### config.mk
export PLATFORM = ihp-sg13g2
export DESIGN_NAME = capp_sequencer
export DESIGN_NICKNAME = d
export VERILOG_FILES = /design/src/rtl/capp_sequencer.sv
export SDC_FILE = /design/constraint.sdc
export NUM_CORES = 1
export LEC_CHECK = 0
export ABC_CLOCK_PERIOD_IN_PS = 2200
export BUFFER_PORTS_ARGS = -buffer_cell sg13g2_buf_2
export CAP_MARGIN = 20
export CORE_UTILIZATION = 25
export CTS_CLUSTER_SIZE = 7
export DETAILED_ROUTE_END_ITERATION = 16
export GPL_ROUTABILITY_DRIVEN = 0
export PLACE_DENSITY = 0.49
export SKIP_CTS_REPAIR_TIMING = 1
export SLEW_MARGIN = 20
export SYNTH_ARGS = -nofsm -noshare
export SYNTH_HDL_FRONTEND = slang
export SYNTH_SLANG_ARGS = --single-unit
### constraint.sdc
create_clock -name CLK -period 2.2 [get_ports CLK]
set_input_delay 0.66 -clock CLK [delete_from_list [all_inputs] [get_ports CLK]]
set_output_delay 0.66 -clock CLK [all_outputs]
set_load 0.02 [all_outputs]
### src/rtl/capp_sequencer.sv
// Command sequencer for the content-addressable parallel processor array.
// Turns one opcode at a time into array control strobes and a status/data response.
module capp_sequencer #(
  parameter int unsigned SEARCH_LAT = 2,
  parameter int unsigned READ_LAT   = 1,
  parameter int unsigned WRITE_CYC  = 1
) (
  input  logic        CLK,
  input  logic        RST,
  input  logic        cmd_valid,
  output logic        cmd_ready,
  input  logic [2:0]  cmd_op,
  input  logic [31:0] cmd_data,
  input  logic [31:0] cmd_mask,
  output logic [31:0] comparand,
  output logic [31:0] mask,
  output logic        perform_search,
  output logic        set,
  output logic        select_first,
  output logic [63:0] write_lines,
  input  logic [31:0] read_lines,
  input  logic        some,
  output logic        rsp_valid,
  input  logic        rsp_ready,
  output logic [31:0] rsp_data,
  output logic        rsp_some,
  output logic        rsp_err,
  output logic        busy
);

  localparam int unsigned DW = 32;
  localparam int unsigned LW = 64;
  localparam int unsigned CW = 4;

  localparam logic [2:0] OP_NOP    = 3'd0;
  localparam logic [2:0] OP_LOAD   = 3'd1;
  localparam logic [2:0] OP_SEARCH = 3'd2;
  localparam logic [2:0] OP_SELECT = 3'd3;
  localparam logic [2:0] OP_WRITE  = 3'd4;
  localparam logic [2:0] OP_READ   = 3'd5;

  // CAPTURE is the sampling step on the edge into RESP, so it never holds the state register.
  typedef enum logic [2:0] {
    IDLE    = 3'd0,
    STROBE  = 3'd1,
    WAIT    = 3'd2,
    SETTAG  = 3'd3,
    RESP    = 3'd5
  } state_t;

  state_t          state;
  logic [2:0]      op;
  logic [CW-1:0]   cnt;

  // Each masked bit drives exactly one of its write-1 / write-0 lines.
  function automatic logic [LW-1:0] encode_write(input logic [DW-1:0] d, input logic [DW-1:0] m);
    logic [LW-1:0] r;
    r = '0;
    for (int i = 0; i < int'(DW); i++) begin
      r[2*i]   = d[i] & m[i];
      r[2*i+1] = ~d[i] & m[i];
    end
    return r;
  endfunction

  always_ff @(posedge CLK) begin
    if (RST) begin
      state          <= IDLE;
      op             <= OP_NOP;
      cnt            <= '0;
      cmd_ready      <= 1'b0;
      comparand      <= '0;
      mask           <= '0;
      perform_search <= 1'b0;
      set            <= 1'b0;
      select_first   <= 1'b0;
      write_lines    <= '0;
      rsp_valid      <= 1'b0;
      rsp_data       <= '0;
      rsp_some       <= 1'b0;
      rsp_err        <= 1'b0;
      busy           <= 1'b0;
    end else begin
      perform_search <= 1'b0;
      set            <= 1'b0;
      select_first   <= 1'b0;
      case (state)
        IDLE: begin
          cmd_ready <= 1'b1;
          if (cmd_valid && cmd_ready) begin
            op       <= cmd_op;
            rsp_data <= '0;
            rsp_some <= 1'b0;
            rsp_err  <= 1'b0;
            case (cmd_op)
              OP_NOP: ;
              OP_LOAD: begin
                comparand <= cmd_data;
                mask      <= cmd_mask;
              end
              OP_SEARCH: begin
                perform_search <= 1'b1;
                state          <= STROBE;
                cmd_ready      <= 1'b0;
                busy           <= 1'b1;
              end
              OP_SELECT: begin
                select_first <= 1'b1;
                state        <= STROBE;
                cmd_ready    <= 1'b0;
                busy         <= 1'b1;
              end
              OP_WRITE: begin
                write_lines <= encode_write(cmd_data, cmd_mask);
                cnt         <= CW'(WRITE_CYC - 1);
                state       <= WAIT;
                cmd_ready   <= 1'b0;
                busy        <= 1'b1;
              end
              OP_READ: begin
                cnt       <= CW'(READ_LAT - 1);
                state     <= WAIT;
                cmd_ready <= 1'b0;
                busy      <= 1'b1;
              end
              default: begin
                rsp_err   <= 1'b1;
                rsp_valid <= 1'b1;
                state     <= RESP;
                cmd_ready <= 1'b0;
                busy      <= 1'b1;
              end
            endcase
          end
        end
        STROBE: begin
          if (op == OP_SEARCH) begin
            cnt   <= CW'(SEARCH_LAT - 1);
            state <= WAIT;
          end else begin
            rsp_some  <= some;
            rsp_valid <= 1'b1;
            state     <= RESP;
          end
        end
        WAIT: begin
          if (cnt != '0) begin
            cnt <= cnt - CW'(1);
          end else if (op == OP_SEARCH) begin
            set   <= 1'b1;
            state <= SETTAG;
          end else if (op == OP_READ) begin
            rsp_data  <= read_lines;
            rsp_valid <= 1'b1;
            state     <= RESP;
          end else begin
            write_lines <= '0;
            state       <= IDLE;
            cmd_ready   <= 1'b1;
            busy        <= 1'b0;
          end
        end
        SETTAG: begin
          rsp_some  <= some;
          rsp_valid <= 1'b1;
          state     <= RESP;
        end
        RESP: begin
          if (rsp_ready) begin
            rsp_valid <= 1'b0;
            state     <= IDLE;
            cmd_ready <= 1'b1;
            busy      <= 1'b0;
          end
        end
        default: begin
          state     <= IDLE;
          cmd_ready <= 1'b1;
          busy      <= 1'b0;
        end
      endcase
    end
  end

endmodule

==> impl_metrics.env, run 1 <==
export IMPL_outcome="finished, violations left"
export IMPL_violations="max-fanout violations"
export IMPL_dr_first_iter_drc_count=305
export IMPL_drc=0
export IMPL_cts_buffers=49
export IMPL_crit_arrival_ps=2080
export IMPL_fin_area_mm2=0.0203
export IMPL_yosysTopAreaCell="dfrbpq_1"
export IMPL_dp_cells=1347
export IMPL_synthDistinctLibCells=31
export IMPL_cts_root_buf="buf_8"
export IMPL_path_common_cell="buf_1"
export IMPL_drtAntennaViolNets=0
export IMPL_cp_cell_sequence="buf_1 -> nor3_2 -> nand2_1 -> buf_2 -> nor4_1 -> buf_1 -> buf_8 -> buf_1 -> nand2_1 -> a21oi_1"
export IMPL_cts_sinks=178
export IMPL_rows=64
export IMPL_required_ps=2450
export IMPL_end_kind="flip-flop"
export IMPL_critical_path_slowest_cell="nor4_1"
export IMPL_fin_tns_setup_ps=0
export IMPL_synth_ff_type="dfrbpq_1"
export IMPL_syn_area_mm2=0.0149
export IMPL_synth_seq_area_share_pct=58.7
export IMPL_insertion_delay_ps=380
export IMPL_cts_path_max_buffers=3
export IMPL_ys_ff_latch=178
export IMPL_crit_path_start_kind="flip-flop"
export IMPL_well_tap_count=0
export IMPL_worst_path_max_fanout=8
export IMPL_place_area_mm2=0.0187
export IMPL_wl_metal2_mm=20.7
export IMPL_die_area_mm2=0.0777
export IMPL_min_path_type="reg -> reg"
export IMPL_coreArea_mm2=0.0589
export IMPL_die_x_um=279
export IMPL_cts_clk_slew_worst_paths_ps=30
export IMPL_wl_metal3_mm=17.7
export IMPL_fin_crit_sh_pct=83.0
export IMPL_clock_skew_ps=6.31
export IMPL_period_minus_slack_ps=1830
export IMPL_ys_top_cells_by_area="dfrbpq_1 (59%), a21oi_1 (8.7%), nand2_1 (7.0%), nand4_1 (4.8%), nand2b_1 (4.1%)"
export IMPL_clock_fmax_mhz=547
export IMPL_yosys_top_cells_count="dfrbpq_1 (178), nand2_1 (144), a21oi_1 (143), nand2b_1 (67), nand4_1 (66)"
export IMPL_antenna_found_initial=0
export IMPL_tritoncts="done"
export IMPL_timing_hold_violations_final=0
export IMPL_routed_wl_mm=38.6
export IMPL_hpwl_mm=31.4
export IMPL_drv_cap=0
export IMPL_wl_per_cell_um=27.4
export IMPL_leakage_uw=2.49
export IMPL_final_cells=1410
export IMPL_initial_core_util_pct=25.2
export IMPL_power_density_mw_per_mm2=437
export IMPL_grt_pass1_wl_mm=57.8
export IMPL_drv_fanout=1
export IMPL_overflow=0
export IMPL_reg2reg_slack_ps=370
export IMPL_nets=1502
export IMPL_num_vias=7442
export IMPL_slew_violations=0
export IMPL_worst_pin_slew_ps=318
export IMPL_critPathKind="reg -> reg"
export IMPL_syn2layout_area_growth_pct=36.4
export IMPL_crit_path_max_incr_delay_ps=260
export IMPL_rsz0062_at_grt="no"
export IMPL_maxSlewHeadroom_pct=87.3
export IMPL_grt_start_max_net_pins=17
export IMPL_yosys_warnings=1
export IMPL_syn_mean_instance_area_um2=17.4
export IMPL_fin_util_pct=34.4
export IMPL_ios=272
export IMPL_die_y_um=279
export IMPL_synth_most_common_cell="dfrbpq_1"
export IMPL_finalSetupViolCount=0
export IMPL_metal4WireLength_um=241
export IMPL_dr_pass1_iters=4
export IMPL_ir_drop_uv=4590
export IMPL_syn_inst=854
export IMPL_numPortBuffers=271
export IMPL_insertedDiodeCount=0
export IMPL_viasPerCell=5.28
export IMPL_grt_total_usage_pct=6.51
export IMPL_grt_pass1_vias=7905
export IMPL_drive_above_1_share_pct=24.3
export IMPL_synth_top_area_share_pct=58.7
export IMPL_cts_htree_levels=5
export IMPL_n_fill_cell=3954
-- per-layer routing --
layer	GRT usage [%]	part of all wire, %
Metal5	0	0
Metal4	0	0.62
Metal3	10.9	46
Metal2	15.6	54
-- power by group --
| group | internal [uW] | switching (uW) | total (uW) |
|---|---|---|---|
| combinational | 402 | 568 | 970 |
| clock | 2180 | 1090 | 3270 |
| sequential | 4560 | 59.2 | 4620 |
-- state kept, by name (all words and copies together), names as in the netlist --
register        flops
busy                1
cmd_ready           1
cnt                 4
comparand          32
mask               32
op                  3
perform_search      1
rsp_data           32
rsp_err             1
rsp_some            1
rsp_valid           1
select_first        1
set                 1
state               3
write_lines        64
-- layout make-up --
class                   instances  area (um2)  share of cell area (%)
clock buffers                  49        1500                    7.42
clock inverters                14        76.2                   0.376
inverters                      40         218                    1.07
multi-input cells             563        5040                    24.9
flip-flops and latches        178        8720                    43.0
tie cells                     178        1290                    6.37
repair buffers                388        3420                    16.9
-- cell families (layout without fill, tap and decap cells) --
| group | count (synthesis) | after routing | synth area share (%) |
|---|---|---|---|
| other cells | 1 | 178 | 0.0488 |
| buf+inv | 112 | 491 | 7.37 |
| mux | 2 | 2 | 0.244 |
| compound gates | 198 | 198 | 12.7 |
| simple gates | 363 | 363 | 21.0 |
| flops | 178 | 178 | 58.7 |
-- per-stage QoR --
stage                     power (uW)  hold WS (ps)  setup WS [ps]
after floorplan                 5340           286            443
after global placement          5630           283           43.2
after detailed placement        5630           287           4.39
after CTS                       8940           298            344
after global routing            9200           303            163
final                           8860           291            373
-- worst max-delay path, delay by kind of cell, from the launching register on --
family,cells,cell delay (ps)
buf+inv,5,820
compound gates,1,60
flops,1,170
simple gates,4,640
-- cells in the final DEF (no fill, tap or decap) --
cell	n
a221oi_1	3
buf_16	16
nand2b_1	67
dfrbpq_1	178
nand3_1	7
inv_1	54
a21o_1	3
nor2_1	49
nor2b_2	1
nand2_1	144
a21oi_1	143
or2_1	1
or3_1	1
nor2b_1	4
buf_4	1
nand4_1	66
o21ai_1	15
and3_1	1
a22oi_1	34
buf_1	98
tiehi	178
nor4_2	1
and2_1	7
nand3b_1	2
buf_8	38
or4_1	2
nor4_1	4
buf_2	284
nor3_2	1
nor3_1	5
mux2_1	2
-- path summary, 6_finish.rpt --
check | cells after the start | startpoint | end
worst min-delay path | 2 | rsp_some | rsp_some
worst min register to register | 2 | rsp_some | rsp_some
worst max register to register | 10 | state[1] | comparand[19]
worst max-delay path | 10 | state[1] | comparand[19]
No activity file was read; power rests on OpenSTA's default activity.
==> inputs of run 2 (changes only) <==
Settings changed: ABC_CLOCK_PERIOD_IN_PS 2200 to 1800.
Clock period 2.2 ns to 1.8 ns, I/O delays scaled along.
==> run 2 against run 1 <==
  * The run still ends with max-fanout violations unresolved
  * Hold slack got worse by 2.2 ps
  * Clock skew increased by 1.6 ps
  * Core utilization increased by 0.43 points
  * Sequential power increased by 22%
  * First-iteration DRC count increased by 13%
  * Sequential cell count unchanged
  * Critical path type unchanged
  * Sequential share of layout area decreased by 0.53 points
  * Register-to-register slack got worse by 260 ps
==> impl_metrics.env, run 2 (synthesized netlist as in run 1, its figures left out) <==
export IMPL_clock_fmax_mhz=591
export IMPL_grt_total_usage_pct=6.58
export IMPL_die_y_um=279
export IMPL_wl_per_cell_um=27.7
export IMPL_crit_path_max_incr_delay_ps=240
export IMPL_antenna_found_initial=0
export IMPL_viasPerCell=5.25
export IMPL_slew_violations=0
export IMPL_final_cells=1418
export IMPL_dr_first_iter_drc_count=344
export IMPL_critical_path_slowest_cell="dfrbpq_1"
export IMPL_cts_path_max_buffers=3
export IMPL_clock_skew_ps=7.95
export IMPL_period_minus_slack_ps=1690
export IMPL_overflow=0
export IMPL_drtAntennaViolNets=0
export IMPL_crit_arrival_ps=1940
export IMPL_grt_pass1_vias=7921
export IMPL_rsz0062_at_grt="yes"
export IMPL_internal_power_uw=8790
export IMPL_leakage_uw=2.49
export IMPL_grt_pass1_wl_mm=58.2
export IMPL_nets=1510
export IMPL_insertedDiodeCount=0
export IMPL_wl_metal2_mm=21.0
export IMPL_wl_metal3_mm=17.9
export IMPL_p_switching_uw=2130
export IMPL_crit_family="buffers and inverters"
export IMPL_ios=272
export IMPL_cts_clk_slew_worst_paths_ps=30
export IMPL_tritoncts="done"
export IMPL_power_density_mw_per_mm2=532
export IMPL_rows=64
export IMPL_dp_slack_ps=-85.1
export IMPL_switching_share_pct=19.5
export IMPL_combinationalPowerShare_pct=11.5
export IMPL_outcome="finished, violations left"
export IMPL_routed_wl_mm=39.3
export IMPL_fin_util_pct=34.9
export IMPL_drv_cap=0
export IMPL_worst_pin_slew_ps=252
export IMPL_dr_pass1_iters=4
export IMPL_critPathKind="reg -> reg"
export IMPL_well_tap_count=0
export IMPL_path_buf_inv=4
export IMPL_hpwl_mm=31.5
export IMPL_drv_fanout=1
export IMPL_drc=0
export IMPL_cts_sinks=178
export IMPL_drive_above_1_share_pct=26.3
export IMPL_fin_area_mm2=0.0205
export IMPL_die_x_um=279
export IMPL_setup_ws_ps=109
export IMPL_end_kind="flip-flop"
export IMPL_power_uw=10900
export IMPL_violations="max-fanout violations"
export IMPL_largest_register="write_lines"
export IMPL_initial_core_util_pct=25.2
export IMPL_timing_hold_violations_final=0
export IMPL_syn2layout_area_growth_pct=38.1
export IMPL_crit_path_start_kind="flip-flop"
export IMPL_metal4WireLength_um=380
export IMPL_cts_htree_levels=5
export IMPL_layout_common_cells="buf_2 (299), dfrbpq_1 (178), tiehi (178), nand2_1 (143), a21oi_1 (143)"
export IMPL_ir_drop_uv=12800
export IMPL_power_share_clock_pct=36.8
export IMPL_min_path_type="reg -> reg"
export IMPL_place_area_mm2=0.0189
export IMPL_grt_start_max_net_pins=17
export IMPL_cts_root_buf="buf_8"
export IMPL_largest_reg_flops=64
export IMPL_pwr_share_seq_pct=51.8
export IMPL_maxSlewHeadroom_pct=90.0
export IMPL_cts_buffers=49
export IMPL_numPortBuffers=271
export IMPL_required_ps=2050
export IMPL_num_vias=7441
export IMPL_final_common_cell="buf_2"
export IMPL_cp_cell_sequence="nor3_2 -> nand2_1 -> a221oi_1 -> buf_8 -> buf_8 -> buf_1 -> buf_1 -> nand4_1 -> o21ai_1"
export IMPL_finalSetupViolCount=0
export IMPL_dp_cells=1353
export IMPL_insertion_delay_ps=380
export IMPL_coreArea_mm2=0.0589
export IMPL_fin_crit_sh_pct=93.9
export IMPL_worst_path_max_fanout=8
export IMPL_die_area_mm2=0.0777
## run 2: final timing paths
kind / start / endpoint / slack, ps / depth (start not counted)
hold / removal: busy / busy / 290 / 2
setup / recovery: state[0] / write_lines[62] / 110 / 9
hold reg to reg: busy / busy / 290 / 2
setup reg to reg: state[0] / write_lines[62] / 110 / 9
## run 2: cell type report
| cell class | instances | area, um2 |
|---|---|---|
| clock inverters | 14 | 76.2 |
| repair buffers | 396 | 3670 |
| tie cells | 178 | 1290 |
| multi-input cells | 563 | 5040 |
| clock buffers | 49 | 1500 |
| flip-flops and latches | 178 | 8720 |
| inverters | 40 | 218 |
| fillers | 3874 | 38400 |
## run 2: worst min-delay path: stages, from the launching register on
cell      delay, ps
dfrbpq_1        180
a21oi_1          50
nor2b_1          30
## run 2: per-stage QoR
step / hold WS, ps / TNS (ps)
after floorplan: 286 / 0
after global placement: 281 / 0
after detailed placement: 280 / -617
after CTS: 290 / 0
after global routing: 284 / -59.1
final: 289 / 0
## run 2: layer usage
metal	global-route usage, %	up-vias	part of all wire (%)
Metal1	-	4006	-
Metal2	15.9	3368	54
Metal3	10.9	67	45
Metal4	0	0	0.97
Metal5	0	-	0
## run 2: power groups by stage
stage	registers (uW)	logic (uW)	clock network (uW)
2_1_floorplan	5750	775	0
6_report	5650	1250	4010
3_5_place_dp	5700	1240	0
4_1_cts	5650	1250	4110
5_1_grt	5660	1380	4300
3_3_place_gp	5700	1250	0
==> inputs of run 3 (changes only) <==
Settings changed: PLACE_DENSITY 0.49 to 0.4.
==> run 3 against run 2 <==
  * The run still ends with max-fanout violations unresolved
  * Wire length up 2.5%
  * Combinational power hardly changed
  * Clock skew shrank 2.8 ps
  * Clock-buffer cell count is the same
  * Hold slack better by 3.2 ps
  * Maximum frequency is 8.0% higher
  * Sequential share of layout area decreased by 0.26 points
  * Clock power about the same
  * Largest cell class unchanged
  * Largest power group unchanged
==> impl_metrics.env, run 3 (synthesized netlist as in run 1, its figures left out) <==
export IMPL_p_switching_uw=2130
export IMPL_insertion_delay_ps=390
export IMPL_rr_startpoint="op[2]"
export IMPL_min_path_type="reg -> reg"
export IMPL_crit_path_max_incr_delay_ps=260
export IMPL_register_area_mm2=0.00872
export IMPL_period_minus_slack_ps=1570
export IMPL_dr_pass1_iters=4
export IMPL_wl_per_cell_um=28.3
export IMPL_reg2reg_to="write_lines[35]"
export IMPL_path_buf_inv=5
export IMPL_finalSetupViolCount=0
export IMPL_cts_sinks=178
export IMPL_drtAntennaViolNets=0
export IMPL_drv_cap=0
export IMPL_leakage_uw=2.47
export IMPL_violations="max-fanout violations"
export IMPL_clock_skew_ps=5.15
export IMPL_initial_core_util_pct=25.2
export IMPL_place_area_mm2=0.0191
export IMPL_timing_hold_violations_final=0
export IMPL_overflow=0
export IMPL_power_density_mw_per_mm2=529
export IMPL_slew_violations=0
export IMPL_die_y_um=279
export IMPL_final_common_cell="buf_2"
export IMPL_grt_pass1_vias=8106
export IMPL_critical_path_slowest_cell="dfrbpq_1"
export IMPL_drc=0
export IMPL_worst_pin_slew_ps=324
export IMPL_worstHoldStart="rsp_some"
export IMPL_setup_ws_ps=234
export IMPL_grt_total_usage_pct=6.85
export IMPL_syn2layout_area_growth_pct=38.9
export IMPL_grt_start_max_net_pins=17
export IMPL_reg2reg_slack_ps=230
export IMPL_cp_cell_sequence="nand3b_1 -> o21ai_1 -> a221oi_1 -> buf_2 -> buf_4 -> buf_8 -> buf_8 -> buf_1 -> nand2b_1 -> a21oi_1"
export IMPL_clock_fmax_mhz=639
export IMPL_crit_family="buffers and inverters"
export IMPL_nets=1517
export IMPL_fin_util_pct=35.1
export IMPL_combinationalPowerShare_pct=11.5
export IMPL_holdPathStages=2
export IMPL_largest_reg_flops=64
export IMPL_ios=272
export IMPL_worst_path_max_fanout=8
export IMPL_coreArea_mm2=0.0589
export IMPL_required_ps=2050
export IMPL_cts_path_max_buffers=3
export IMPL_power_share_clock_pct=36.7
export IMPL_drv_fanout=1
export IMPL_insertedDiodeCount=0
export IMPL_crit_arrival_ps=1820
export IMPL_rows=64
export IMPL_die_area_mm2=0.0777
export IMPL_die_x_um=279
export IMPL_drive_above_1_share_pct=25.4
export IMPL_n_fill_cell=3929
export IMPL_cts_root_buf="buf_8"
export IMPL_end_kind="flip-flop"
export IMPL_ir_drop_uv=8060
export IMPL_routed_wl_mm=40.3
export IMPL_outcome="finished, violations left"
export IMPL_fin_crit_sh_pct=87.0
export IMPL_numPortBuffers=271
export IMPL_num_vias=7445
export IMPL_r2r_cells=10
export IMPL_cts_clk_slew_worst_paths_ps=30
export IMPL_critPathKind="reg -> reg"
export IMPL_viasPerCell=5.22
export IMPL_crit_path_start_kind="flip-flop"
export IMPL_path_common_cell="buf_8"
export IMPL_multi_input_area_mm2=0.00504
export IMPL_layout_common_cells="buf_2 (283), dfrbpq_1 (178), tiehi (178), nand2_1 (144), a21oi_1 (143)"
export IMPL_well_tap_count=0
export IMPL_maxSlewHeadroom_pct=87.1
export IMPL_tritoncts="done"
export IMPL_cts_buffers=49
export IMPL_dp_slack_ps=-70.6
export IMPL_grt_pass1_wl_mm=60.0
export IMPL_pwr_share_seq_pct=51.8
export IMPL_fin_area_mm2=0.0206
export IMPL_hpwl_mm=32.3
export IMPL_rsz0062_at_grt="no"
export IMPL_largest_register="write_lines"
export IMPL_antenna_found_initial=0
export IMPL_dr_first_iter_drc_count=344
export IMPL_switching_share_pct=19.5
export IMPL_cts_htree_levels=5
export IMPL_min_to="rsp_some"
export IMPL_internal_power_uw=8790
==> run 3: worst max-delay path by stage <==
stage,from,end,slack [ps],depth (start not counted)
floorplan,cmd_valid,write_lines[56],160,9
global placement,cmd_valid,write_lines[35],-90,9
detailed placement,cmd_valid,write_lines[35],-70,9
CTS,cnt[0],write_lines[35],130,8
global route,op[2],write_lines[35],30,10
finish,op[2],write_lines[35],230,10
==> run 3: worst reg2reg max path, stage by stage (launching register included) <==
cell and delay (ps):
dfrbpq_1 260, nand3b_1 240, o21ai_1 170, a221oi_1 120, buf_2 120, buf_4 120
buf_8 110, buf_8 80, buf_1 70, nand2b_1 80, a21oi_1 70
==> run 3: area by class of cell <==
| class | count | area share [%] |
|---|---|---|
| Tie cell | 178 | 6.26 |
| Clock inverter | 14 | 0.369 |
| Multi-Input combinational cell | 563 | 24.4 |
| Inverter | 40 | 1.05 |
| Sequential cell | 178 | 42.2 |
| Timing Repair Buffer | 403 | 18.4 |
| Clock buffer | 49 | 7.28 |
==> run 3: per-layer routing <==
| layer | share of wire [%] | global-route usage, % | wire, um | up-vias |
|---|---|---|---|---|
| Metal4 | 0.41 | 0 | 165 | 4 |
| Metal2 | 52 | 16.0 | 21000 | 3380 |
| Metal3 | 47 | 11.7 | 19100 | 47 |
| Metal1 | - | - | - | 4014 |
| Metal5 | 0.020 | 0 | 8 | - |
==> run 3: metrics by stage <==
| step | power, uW | setup TNS [ps] | hold slack (ps) | instances |
|---|---|---|---|---|
| after floorplan | 6520 | 0 | 286 | 1031 |
| after global placement | 6970 | -1560 | 282 | 1361 |
| after detailed placement | 6960 | -1350 | 287 | 1361 |
| after CTS | 11000 | 0 | 288 | 1424 |
| after global routing | 11400 | 0 | 291 | 1425 |
| final | 10900 | 0 | 292 | 1425 |
==> run 3: power by group through the flow <==
stage	clock network, uW	logic [uW]	registers, uW
after floorplan	0	775	5750
after global placement	0	1260	5710
after detailed placement	0	1260	5710
after CTS	4120	1260	5650
after global routing	4300	1390	5670
final	4010	1260	5650
